File: src/rtl/control_unit_pipe.sv
// Control unit for the 4-bit-opcode RISC core: opcode decode into the ID/EX
// control register plus a hazard/sequencing FSM (mul/div stalls, load-use, flush).
module control_unit_pipe #(
    parameter int RW          = 4,
    parameter int MUL_CYCLES  = 3,
    parameter int DIV_CYCLES  = 8,
    parameter int FLUSH_SLOTS = 1,
    parameter int CNTW        = 4
) (
    input  logic          clk,
    input  logic          rst,
    input  logic [3:0]    opcode,
    input  logic          B_taken,
    input  logic [RW-1:0] id_rs1,
    input  logic [RW-1:0] id_rs2,
    input  logic [RW-1:0] ex_rd,
    input  logic          ex_ld_valid,
    output logic          pc_src,
    output logic          rr1_src,
    output logic          rr2_src,
    output logic          wr_src,
    output logic          format_sel,
    output logic [9:0]    c_dec_in,
    output logic          flush_ir,
    output logic          stall_n,
    output logic          bank_en,
    output logic          busy
);

    typedef enum logic [1:0] {S_RUN, S_MDIV, S_FLUSH} state_t;

    localparam logic [3:0] OP_SHR = 4'h3;
    localparam logic [3:0] OP_MUL = 4'h2;
    localparam logic [3:0] OP_ADI = 4'h8;
    localparam logic [3:0] OP_ST  = 4'h9;
    localparam logic [3:0] OP_LD  = 4'hA;
    localparam logic [3:0] OP_DIV = 4'hB;
    localparam logic [3:0] OP_LUI = 4'hC;
    localparam logic [3:0] OP_BEQ = 4'hD;
    localparam logic [3:0] OP_JMP = 4'hE;
    localparam logic [3:0] OP_JAL = 4'hF;
    localparam logic [9:0] BUBBLE = 10'h000;

    state_t          state, state_nxt;
    logic [CNTW-1:0] cnt, cnt_nxt;
    logic [9:0]      word_nxt;
    logic            bank_pending, bank_nxt;
    logic            is_rfmt, uses_rs2, is_jump, taken, hz;

    // Control word: [0] imm, [4:1] aluop, [5] mem wr, [6] mem rd,
    // [7] reg wr, [8] wb-from-mem, [9] bank/shift flag.
    function automatic logic [9:0] decode(input logic [3:0] op);
        logic [9:0] w;
        w = BUBBLE;
        case (op)
            OP_ADI:  begin w[0] = 1'b1; w[7] = 1'b1; w[9] = 1'b1; end
            OP_ST:   begin w[0] = 1'b1; w[5] = 1'b1; end
            OP_LD:   begin w[0] = 1'b1; w[6] = 1'b1; w[7] = 1'b1; w[8] = 1'b1; w[9] = 1'b1; end
            OP_LUI:  begin w[0] = 1'b1; w[4:1] = 4'b1100; w[7] = 1'b1; end
            OP_BEQ:  w[4:1] = 4'b1111;
            OP_JMP, OP_JAL: w = BUBBLE;
            default: begin w[4:1] = op; w[7] = 1'b1; w[9] = (op == OP_SHR); end
        endcase
        return w;
    endfunction

    assign is_rfmt  = (opcode <= 4'h7) || (opcode == OP_DIV);
    assign uses_rs2 = is_rfmt || (opcode == OP_ST) || (opcode == OP_BEQ);
    assign is_jump  = (opcode == OP_JMP) || (opcode == OP_JAL);
    assign taken    = is_jump || ((opcode == OP_BEQ) && B_taken);
    assign hz       = (state == S_RUN) && ex_ld_valid && (ex_rd != '0) &&
                      ((ex_rd == id_rs1) || ((ex_rd == id_rs2) && uses_rs2));

    // NOTE: sequential state uses non-blocking assignments so every flop samples
    // pre-edge values; comb blocks below use blocking assignments.
    always_ff @(posedge clk or negedge rst) begin
        if (!rst) begin
            state        <= S_RUN;
            cnt          <= '0;
            c_dec_in     <= BUBBLE;
            bank_pending <= 1'b0;
        end else begin
            state        <= state_nxt;
            cnt          <= cnt_nxt;
            c_dec_in     <= word_nxt;
            bank_pending <= bank_nxt;
        end
    end

    // NOTE: every comb output gets a default first so no latch is inferred.
    always_comb begin
        state_nxt = state;
        cnt_nxt   = cnt;
        word_nxt  = BUBBLE;
        bank_nxt  = bank_pending;
        case (state)
            S_RUN: begin
                if (!hz) begin
                    word_nxt = decode(opcode);
                    bank_nxt = (opcode == OP_SHR);
                    if (taken) begin
                        if (FLUSH_SLOTS > 1) begin
                            state_nxt = S_FLUSH;
                            cnt_nxt   = CNTW'(FLUSH_SLOTS - 1);
                        end
                    end else if ((opcode == OP_MUL) && (MUL_CYCLES > 1)) begin
                        state_nxt = S_MDIV;
                        cnt_nxt   = CNTW'(MUL_CYCLES - 1);
                    end else if ((opcode == OP_DIV) && (DIV_CYCLES > 1)) begin
                        state_nxt = S_MDIV;
                        cnt_nxt   = CNTW'(DIV_CYCLES - 1);
                    end
                end
            end
            S_MDIV, S_FLUSH: begin
                if (cnt == CNTW'(1)) begin
                    state_nxt = S_RUN;
                    cnt_nxt   = '0;
                end else begin
                    cnt_nxt = cnt - CNTW'(1);
                end
            end
            default: begin
                state_nxt = S_RUN;
                cnt_nxt   = '0;
            end
        endcase
    end

    // Side signals fall back to R-format values whenever nothing is issuing.
    always_comb begin
        pc_src     = 1'b0;
        rr1_src    = 1'b1;
        rr2_src    = 1'b1;
        wr_src     = 1'b0;
        format_sel = 1'b0;
        flush_ir   = (state == S_FLUSH);
        stall_n    = !((state == S_MDIV) || hz);
        if ((state == S_RUN) && !hz) begin
            rr1_src    = is_rfmt || is_jump;
            rr2_src    = is_rfmt || is_jump;
            wr_src     = (opcode == OP_ADI) || (opcode == OP_ST) || (opcode == OP_LD) ||
                         (opcode == OP_LUI) || (opcode == OP_BEQ);
            format_sel = is_jump;
            pc_src     = taken;
            flush_ir   = taken;
        end
    end

    assign bank_en = bank_pending && opcode[3] && (opcode[2:1] != 2'b11) && (state == S_RUN);
    assign busy    = (state != S_RUN);

endmodule

File: config.mk
export PLATFORM = ihp-sg13g2
export DESIGN_NAME = control_unit_pipe
export DESIGN_NICKNAME = d
export VERILOG_FILES = /design/src/rtl/control_unit_pipe.sv
export SDC_FILE = /design/constraint.sdc
export NUM_CORES = 1
export LEC_CHECK = 0
export ABC_AREA = 1
export ABC_CLOCK_PERIOD_IN_PS = 2090
export BUFFER_PORTS_ARGS = -buffer_cell sg13g2_buf_1
export CAP_MARGIN = 10
export CELL_PAD_IN_SITES_DETAIL_PLACEMENT = 0
export CELL_PAD_IN_SITES_GLOBAL_PLACEMENT = 1
export CORE_MARGIN = 18
export CORE_UTILIZATION = 40
export DETAILED_ROUTE_END_ITERATION = 12
export PLACE_DENSITY_LB_ADDON = 0.05
export SYNTH_ARGS = -nofsm -noshare
export SYNTH_HDL_FRONTEND = slang
export SYNTH_SLANG_ARGS = --single-unit
File: constraint.sdc
create_clock -name clk -period 2.09 [get_ports clk]
set_input_delay 0.209 -clock clk [delete_from_list [all_inputs] [get_ports clk]]
set_output_delay 0.209 -clock clk [all_outputs]
set_load 0.05 [all_outputs]
# After elaboration in Yosys (flattened, before gate mapping)
# Cells that the tools add are included.
totals:
  ff_bits: 17
classes:
  n_addsub: 1
  n_lt_le_gt_ge: 1
  eq_ne: 20
  mux: 25
  n_bitwise: 1
  n_reduce_logical: 35
ops:
  columns: ["op", "n"]
  rows:
  - ["$eq 4x4->1 const B", 8]
  - ["$mux 10", 2]
  - ["$mux 4", 5]
  - ["$logic_or 1x1->1", 12]
  - ["$pmux 4 s3", 1]
  - ["$mux 2", 5]
  - ["$reduce_or 5->1", 2]
  - ["$logic_and 1x1->1", 9]
  - ["$mux 1", 9]
  - ["$eq 4x2->1 const B", 2]
  - ["$eq 4x4->1", 2]
  - ["$ne 2x2->1 const B", 4]
  - ["$pmux 4 s2", 1]
  - ["$reduce_or 4->1", 2]
  - ["$eq 4x1->1 const B", 1]
  - ["$le 4x3->1 const B", 1]
  - ["$pmux 2 s2", 1]
  - ["$reduce_and 4->1", 1]
  - ["$reduce_bool 4->1", 1]
  - ["$reduce_or 2->1", 2]
  - ["$sub 4x1->4 const B", 1]
  - ["$ne 3x2->1 const B", 1]
  - ["$reduce_and 3->1", 1]
  - ["$eq 2x1->1 const B", 1]
  - ["other kinds (7)", 8]

# Depth between registers and ports, before layout
# Gate-level depths: netlist (run 1).
logic_depth:
  ltp_word: 10
  mapped_depth: 10

# Worst setup path after synthesis (run 1)
# Ideal clock, no wire load.
synth_path:
  path_kind: "input port to output port"
  from: "input opcode[2]"
  to: "output wr_src"
  arrival_time_ps: 1198
  required_ps: 1881
  slack_ps: 683
  path_stages: 10
  path_cell_list: "nand3_1 > nand2_1 > nor2_1 > nand2_1 > nand2_2 > nand2_2 > nand2_2 > inv_2 > nand2_2 > inv_1"
synth_via:
  elab_chain_len: 10
  elab_cells_between_ends: 20
synth_lines:
  columns: ["item", "line", "text"]
  rows:
  - ["start, declared", "12", "input logic [3:0] opcode,"]
  - ["$le 4x3->1 or $eq 4x4->1 (tied branches)", "67", "assign is_rfmt = (opcode <= 4'h7) || (opcode == OP_DIV);"]
  - ["$logic_or 1x1->1", "67", null]
  - ["$logic_or 1x1->1 (2 in series)", "68", "assign uses_rs2 = is_rfmt || (opcode == OP_ST) || (opcode == OP_BEQ);"]
  - ["$logic_and 1x1->1", "72", "((ex_rd == id_rs1) || ((ex_rd == id_rs2) && uses_rs2));"]
  - ["$logic_or 1x1->1", "72", null]
  - ["$logic_and 1x1->1", "71", "assign hz = (state == S_RUN) && ex_ld_valid && (ex_rd != '0) &&"]
  - ["$logic_not 1->1", "139", "if ((state == S_RUN) && !hz) begin"]
  - ["$logic_and 1x1->1", "139", null]
  - ["$mux 1 (*)", "139", null]
  - ["end, declared", "21", "output logic wr_src,"]
# Every way passes the cells marked *; elsewhere a longest branch is shown, timed or not.

# Worst setup path after layout (run 1)
# Same ends and word-level chain as after synthesis.

==> qor.txt, run 1 <==
RR Endpoint = bank_pending
Pwr per Cell Area = 515 nW/um2
Die width = 100 um
Crit path cell chain = buf_1 -> nand3_1 -> nand2_1 -> nor2_1 -> nand2_1 -> nand2_2 -> nand2_2 -> nand2_2 -> inv_2 -> nand2_2 -> inv_1 -> buf_1
Largest net degree at the start of global routing = 9
WHS = 252 ps
Die Y = 100 um
CORE AREA = 3860 um2
Setup violations, final = 0
Final TNS setup = 0 ps
Clk buf depth = 2
Worst R2R Start = state[0]
Post-DRT Antenna Nets = 0
Share of layout cells above drive strength 1 = 12.7%
Final period utilization = 70.8%
Hold path endpoint = c_dec_in[5]
Max cap viols = 0
Metal4 WL post-DR = 46 um
Reg2Reg Depth = 6
Post-Syn Instances = 115
Synthesized Nets = 135
Status = completed
Well Taps = 0
Post-synth top flop = dfrbpq_1
CTS clk-pin slew, worst paths = 60 ps
Worst EP required = 1880 ps
Slew headroom = 90.8%
Area share of the largest cell type after synthesis = 44.6%
Non-Filler Instances = 157
Root Driver = buf_2
Global-route wire length before repair = 5310 um
Detail Route Metal3 WL = 1690 um
Pleak = 0.124 uW
CTS tree = built
Routed vias/inst = 5.31
Synth unique cells = 22
Resized Gates After CTS = 0
FMAX = 676 MHz
Antenna violations before repair = 0
Unrepaired setup endpoints after global routing = false
HPWL after DPL = 2710 um
First DRT Iteration DRCs = 25
Most common cell in the netlist = nand2_1
Most used cell, CP = nand2_2
Flop-to-flop setup slack = 1030 ps
Mapped Area = 1650 um2
Cts hold-fix bufs = 0
Post-synthesis sequential area ratio = 44.6%
Ant. Diodes = 0
Clock Sink Count = 15
Net count, final = 178
Pre-antenna DRT Iters = 4
Total GRT Usage = 5.11%
Yosys reg bits = 15
Synth top area cells = dfrbpq_1 (45%), nand2_1 (11%), xor2_1 (5.3%), inv_1 (4.3%), a21oi_1 (3.9%)
Detailed Route WL = 3320 um
Final Hold Vio Count = 0
Metal2 WL = 1580 um
DRC violations left = 0
Mapped Avg Cell Area = 14.3 um2
Boundary pin count = 39
Slowest stage delay, CP = 200 ps
Fin crit period = 1480 ps
Vias = 834
Die ar. = 10000 um2
Slew Viols, Final = 0
CTS Buf Count = 5
Gpl congestion = 0.578
Cells after DPL = 151
Worst Setup End Kind = output pin
Fill cells = 246
WS Path Type = input pin to output pin
Routed wire per std cell = 21.2 um
Vias in the first global route = 918
CTS HTree Levels = 2
Port bufs = 38
Worst vdd ir = 3.72 mV
Worst min path class = input pin to flop
Hold path depth = 2
Starting density of the core = 42.7%
Grt ovf = 0
Synth Warn # = 1
Critical-path maximum fanout = 7
# Post-CTS Setup Buffers = 0
Layout area overhead = 17.9%
Slowest cell on crit path = buf_1
Cell accounting for the most synthesized area = dfrbpq_1
Worst setup SP type = input pin
Hold path startpoint = opcode[2]
Worst-Margin Slew = 232 ps
Max-fanout violation count = 0
Critical path data arrival time = 1270 ps
Insertion delay to the later sink of the worst-skew pair = 190 ps
CP startpoint = opcode[2]
Clock skew = 8.88 ps
Post-synth top cells = nand2_1 (24), dfrbpq_1 (15), inv_1 (13)
FP Rows = 16
[metrics by stage]
step | util, % | worst slack (ps) | cell area (um2) | power (uW)
floorplan | - | 683 | 1650 | 815
finish | 50.4 | 610 | 1950 | 1000
CTS | 50.4 | 593 | 1950 | 1010
global placement | 49.1 | 659 | 1890 | 887
global route | 50.4 | 476 | 1950 | 1070
detailed placement | 49.1 | 595 | 1890 | 893
[layout make-up]
cell class | instances | area [um2] | share of cell area (%)
clock inverters | 1 | 5.44 | 0.280
inverters | 15 | 85.3 | 4.38
flip-flops and latches | 15 | 735 | 37.8
clock buffers | 5 | 45.4 | 2.33
repair buffers | 40 | 290 | 14.9
multi-input cells | 81 | 784 | 40.3
[cell families (layout without fill, tap and decap cells)]
kind of cell,count (synthesis),count (layout),share of synthesized area [%]
and+or+nand+nor,58,58,31.1
buffers and inverters,19,61,7.92
DFF,15,15,44.6
AOI/OAI and AO/OA,14,14,8.47
xor gates and xnor gates,9,9,7.92
[cell usage in the layout, fill, tap and decap left out]
cell type	n
nand2_2	4
nor2_2	4
nor3_2	3
inv_1	14
and3_1	1
nand4_1	1
nor2b_1	1
buf_1	40
nor2_1	8
dfrbpq_1	15
nand3_1	6
xnor2_1	3
inv_2	2
xor2_1	6
nor4_1	2
a22oi_1	1
nor3_1	4
o21ai_1	4
nand2_1	24
a21oi_1	7
a21oi_2	2
buf_2	5
[where the power goes]
part	switching (uW)	internal (uW)
sequential	44.0	495
combinational	246	99.8
clock	66.9	48.7
[metal layers]
| metal | vias to the layer above | part of all wire, % | GRT usage, % |
|---|---|---|---|
| Metal5 | - | 0 | 0 |
| Metal4 | 0 | 1.4 | 0 |
| Metal3 | 10 | 51 | 8.70 |
| Metal2 | 364 | 48 | 12.1 |
| Metal1 | 460 | - | - |
[sequential cells by signal, indices dropped and copies added (netlist names)]
| register | flops |
|---|---|
| bank_pending | 1 |
| c_dec_in | 9 |
| cnt | 4 |
| state | 1 |
[how the worst max path moves through the flow]
stage,to,slack (ps),depth (start not counted)
after global routing,wr_src,480,12
final,wr_src,610,12
after CTS,wr_src,590,12
after global placement,wr_src,660,12
after floorplan,wr_src,680,10
after detailed placement,wr_src,600,12
[worst max-delay path, delay by kind of cell]
kind / cells / cell delay [ps]
simple gates: 8 / 620
buf+inv: 4 / 420
Power figures use the tool's default switching activity.
==> inputs of run 2 (changes only) <==
ABC_CLOCK_PERIOD_IN_PS = 1300   (was 2090)
CORE_UTILIZATION = 33   (was 40)
clock period = 1.3 ns   (was 2.09 ns; I/O delays follow)
==> qor.txt, run 2 (synthesized netlist as in run 1, its figures left out) <==
Flop-to-flop setup slack = 360 ps
Metal2 WL = 1640 um
Ant. Diodes = 0
Cts hold-fix bufs = 0
Final Hold Vio Count = 0
Insertion delay to the later sink of the worst-skew pair = 180 ps
CTS HTree Levels = 2
Post-placement cell area = 2060 um2
Design Area, Final = 2140 um2
Die ar. = 11400 um2
Port bufs = 38
Worst setup SP type = input pin
Worst EP required = 1170 ps
Final TNS setup = 0 ps
FP Rows = 18
Reg2Reg Depth = 6
Slew headroom = 90.8%
Vias = 857
Well Taps = 0
Boundary pin count = 39
Hold path startpoint = opcode[0]
Final Util = 44.9%
Non-Filler Instances = 164
Max reg flops = 9
Gpl congestion = 0.548
Pleak = 0.173 uW
RR Endpoint = c_dec_in[4]
Worst R2R Start = state[0]
Starting density of the core = 34.6%
Pwr per Cell Area = 820 nW/um2
WS Path Type = input pin to output pin
Hold path depth = 3
Hold path endpoint = c_dec_in[1]
Share of layout cells above drive strength 1 = 17.7%
Max-fanout violation count = 0
Worst-Margin Slew = 231 ps
Detail Route Metal3 WL = 1750 um
Regs by FF count = c_dec_in x9, cnt x4
Die Y = 107 um
Cells after DPL = 158
Grt ovf = 0
Routed wire per std cell = 20.8 um
Max cap viols = 0
Post-DRT Antenna Nets = 0
Antenna violations before repair = 0
Worst vdd ir = 3.11 mV
Fin crit period = 1170 ps
Commonest non-fill, non-tap cell in the layout = buf_1
Net count, final = 185
Vias in the first global route = 961
Pre-antenna DRT Iters = 4
DRC violations left = 0
FMAX = 854 MHz
Final period utilization = 90.1%
Worst min path class = input pin to flop
Critical-path maximum fanout = 4
CTS clk-pin slew, worst paths = 30 ps
Die width = 107 um
First DRT Iteration DRCs = 25
Largest Register = c_dec_in
Critical path data arrival time = 1040 ps
Status = completed
Clk buf depth = 2
Global-route wire length before repair = 5660 um
Most frequent cells in the layout = buf_1 (39), nand2_1 (24), dfrbpq_1 (15)
Worst Setup End Kind = output pin
Setup violations, final = 0
CORE AREA = 4770 um2
Total GRT Usage = 4.73%
Detailed Route WL = 3410 um
Slew Viols, Final = 0
Metal4 WL post-DR = 21 um
CTS tree = built
Clock skew = 2.81 ps
Root Driver = buf_4
Layout area overhead = 29.9%
Routed vias/inst = 5.23
CTS Buf Count = 5
HPWL after DPL = 2830 um
Largest net degree at the start of global routing = 9
Clock Sink Count = 15
==> run 2: cell types whose count changed in the layout (fill, tap and decap cells not counted) <==
cell,previous run,this run
buf_2,5,1
nor2_2,4,5
nor2_1,8,7
buf_8,0,7
buf_1,40,39
buf_4,0,5
==> run 2: worst max path at each step <==
stage / slack (ps) / startpoint / to
finish: 130 / opcode[3] / pc_src
global route: -8 / opcode[3] / flush_ir
CTS: 110 / opcode[3] / pc_src
detailed placement: 120 / opcode[3] / pc_src
global placement: 150 / opcode[2] / c_dec_in[4]
floorplan: 2 / state[0] / wr_src
==> run 2: where the power goes <==
group	total, uW	switching (uW)	internal, uW
clock network	250	107	143
logic	636	403	233
registers	870	70.5	799
total	1760	581	1180
==> run 2: what timing repair did <==
item | in CTS | in global routing
setup buffers | 0 | 0
setup endpoints to repair | 0 | 3
resized for setup | 0 | 1
==> run 2: stage by stage <==
stage / hold WS (ps) / power, uW / worst slack (ps)
after floorplan: 186 / 1310 / 1.82
after global placement: 278 / 1510 / 145
after detailed placement: 286 / 1520 / 119
after CTS: 222 / 1780 / 113
after global routing: 241 / 1870 / -7.70
final: 232 / 1760 / 129
==> run 2: critical path: stages <==
cell     delay (ps)
buf_1            70
buf_1           100
inv_1            80
nor2_1          110
nand2_1         130
nor2_2          100
a21oi_1          90
nor2_2          110
buf_8           120
==> run 2: final cells by class <==
| type | count | area [um2] |
|---|---|---|
| fillers | 306 | 2630 |
| multi-input cells | 81 | 787 |
| flip-flops and latches | 15 | 735 |
| repair buffers | 47 | 457 |
| inverters | 15 | 85.3 |
| clock buffers | 5 | 72.6 |
| clock inverters | 1 | 5.44 |
==> run 2: metal layers <==
metal   part of all wire (%)  vias to the layer above  global-route usage [%]
Metal1                     -                      477                       -
Metal2                    48                      372                    10.6
Metal3                    51                        8                    8.50
Metal4                  0.62                        0                       0
Metal5                     0                        -                       0
==> inputs of run 3 (changes only) <==
CORE_MARGIN = 20   (was 18)
CORE_UTILIZATION = 34   (was 33)
CTS_BUF_LIST = sg13g2_buf_8   (was not set)
==> qor.txt, run 3 (synthesized netlist as in run 1, its figures left out) <==
Regs by FF count = c_dec_in x9, cnt x4
FMAX = 836 MHz
Pre-antenna DRT Iters = 4
Ant. Diodes = 0
Crit path cell chain = buf_1 -> nand3_1 -> nand2_1 -> nor2_1 -> nand2_1 -> nand2_2 -> nand2_2 -> nand2_2 -> inv_2 -> nand2_2 -> inv_1 -> buf_8
Unrepaired setup endpoints after global routing = true
Status = completed
Max reg flops = 9
Setup Slack @ Placement = 80.7 ps
Grt ovf = 0
Boundary pin count = 39
Hold path startpoint = opcode[0]
Post-placement cell area = 2050 um2
Share of layout cells above drive strength 1 = 19.3%
Most frequent cells in the layout = buf_1 (34), nand2_1 (24), dfrbpq_1 (15)
WS Path Type = input pin to output pin
Detailed Route WL = 3390 um
Root Driver = buf_8
Insertion delay to the later sink of the worst-skew pair = 140 ps
Comb power frac = 33.3%
Final worst slack = 103 ps
Fin crit period = 1200 ps
HPWL after DPL = 2890 um
Max-fanout violation count = 0
Metal4 WL post-DR = 69 um
Largest Register = c_dec_in
DRC violations left = 0
Clock Sink Count = 15
Routed wire per std cell = 21.0 um
Reg2Reg Depth = 6
Most used cell, CP = nand2_2
Post-DRT Antenna Nets = 0
CP startpoint = opcode[1]
First DRT Iteration DRCs = 18
Critical-path maximum fanout = 6
CTS HTree Levels = 2
Detail Route Metal3 WL = 1680 um
Switch Pwr = 594 uW
Pleak = 0.155 uW
Pwr per Cell Area = 881 nW/um2
Largest net degree at the start of global routing = 9
Slew headroom = 91.1%
Die ar. = 12000 um2
Fill cells = 263
Worst R2R Start = state[0]
Worst EP required = 1170 ps
RR Endpoint = c_dec_in[4]
CTS Buf Count = 5
Sequential power share = 45.3%
Flop-to-flop setup slack = 340 ps
Int Power = 1320 uW
Worst min path class = input pin to flop
Worst vdd ir = 9.99 mV
Clk pwr share = 21.4%
Starting density of the core = 37.1%
Antenna violations before repair = 0
CTS clk-pin slew, worst paths = 20 ps
CTS tree = built
Commonest non-fill, non-tap cell in the layout = buf_1
Cells after DPL = 155
Port bufs = 38
Worst-Margin Slew = 222 ps
Max cap viols = 0
Clk buf depth = 2
Vias = 831
Family with the most delay on the worst path = simple AND/OR/NAND/NOR gates
Design Area, Final = 2180 um2
Vias in the first global route = 856
Final Hold Vio Count = 0
Area taken by multi-input logic gates = 787 um2
CORE AREA = 4440 um2
Critical path data arrival time = 1070 ps
Gpl congestion = 0.535
Final TNS setup = 0 ps
Clock skew = 1.48 ps
# Post-CTS Setup Buffers = 0
Setup violations, final = 0
Die width = 110 um
Slowest cell on crit path = nand3_1
Die Y = 110 um
Final period utilization = 92.1%
Total power = 1920 uW
Net count, final = 182
Non-Filler Instances = 161
Hold path depth = 3
Cts hold-fix bufs = 0
Routed vias/inst = 5.16
Hold path endpoint = c_dec_in[1]
Well Taps = 0
Slowest stage delay, CP = 150 ps
Metal2 WL = 1640 um
FP Rows = 17
Sw Ratio = 31.0%
Worst setup SP type = input pin
Worst Setup End Kind = output pin
Global-route wire length before repair = 5290 um
Layout area overhead = 31.9%
Total GRT Usage = 4.11%
Register area = 735 um2
Slew Viols, Final = 0
Worst Path Buf+Inv = 4
[run 3: cell types whose count changed in the layout (fill, tap and decap cells not counted)]
cell / delta
buf_8: +5
buf_1: -5
buf_2: +1
buf_4: -4
[run 3: layout make-up]
type / instances / area share [%]
multi-input cells: 81 / 36.2
flip-flops and latches: 15 / 33.8
repair buffers: 44 / 20.4
clock buffers: 5 / 5.42
inverters: 15 / 3.92
clock inverters: 1 / 0.250
[run 3: layer usage]
metal / up-vias / GRT usage (%) / share of wire (%)
Metal5: - / 0 / 0
Metal4: 0 / 0 / 2.0
Metal3: 8 / 7.09 / 50
Metal2: 350 / 9.64 / 48
Metal1: 473 / - / -
[run 3: power groups by stage]
stage                     sequential [uW]  combinational (uW)  clock, uW
after floorplan                       951                 360          0
after global placement                874                 647          0
after detailed placement              873                 642          0
after CTS                             868                 647        423
after global routing                  879                 691        441
final                                 869                 638        411
[run 3: metrics by stage]
stage | utilization [%] | hold WS (ps)
floorplan | - | 186
detailed placement | 46.1 | 288
finish | 49.0 | 238
global placement | 46.1 | 290
global route | 49.0 | 259
CTS | 48.9 | 232
[run 3: timing repair]
action / 4_1_cts / 5_1_grt
endpoints found under the setup margin: 0 / 2
endpoints found under the hold margin: 0 / 0
resized for setup: 0 / 1
[run 3: how the worst max path moves through the flow]
stage,end,slack (ps),depth (start not counted)
3_5_place_dp,pc_src,80,8
2_1_floorplan,wr_src,2,6
4_1_cts,pc_src,80,8
6_report,wr_src,100,12
5_1_grt,wr_src,-9,12
3_3_place_gp,flush_ir,60,8
[run 3: worst reg2reg max path, stage by stage (launching register included)]
cell and delay, ps:
dfrbpq_1 210, nor3_1 140, nand2_2 130, nand2_2 80
buf_2 120, buf_4 130, a21oi_2 30
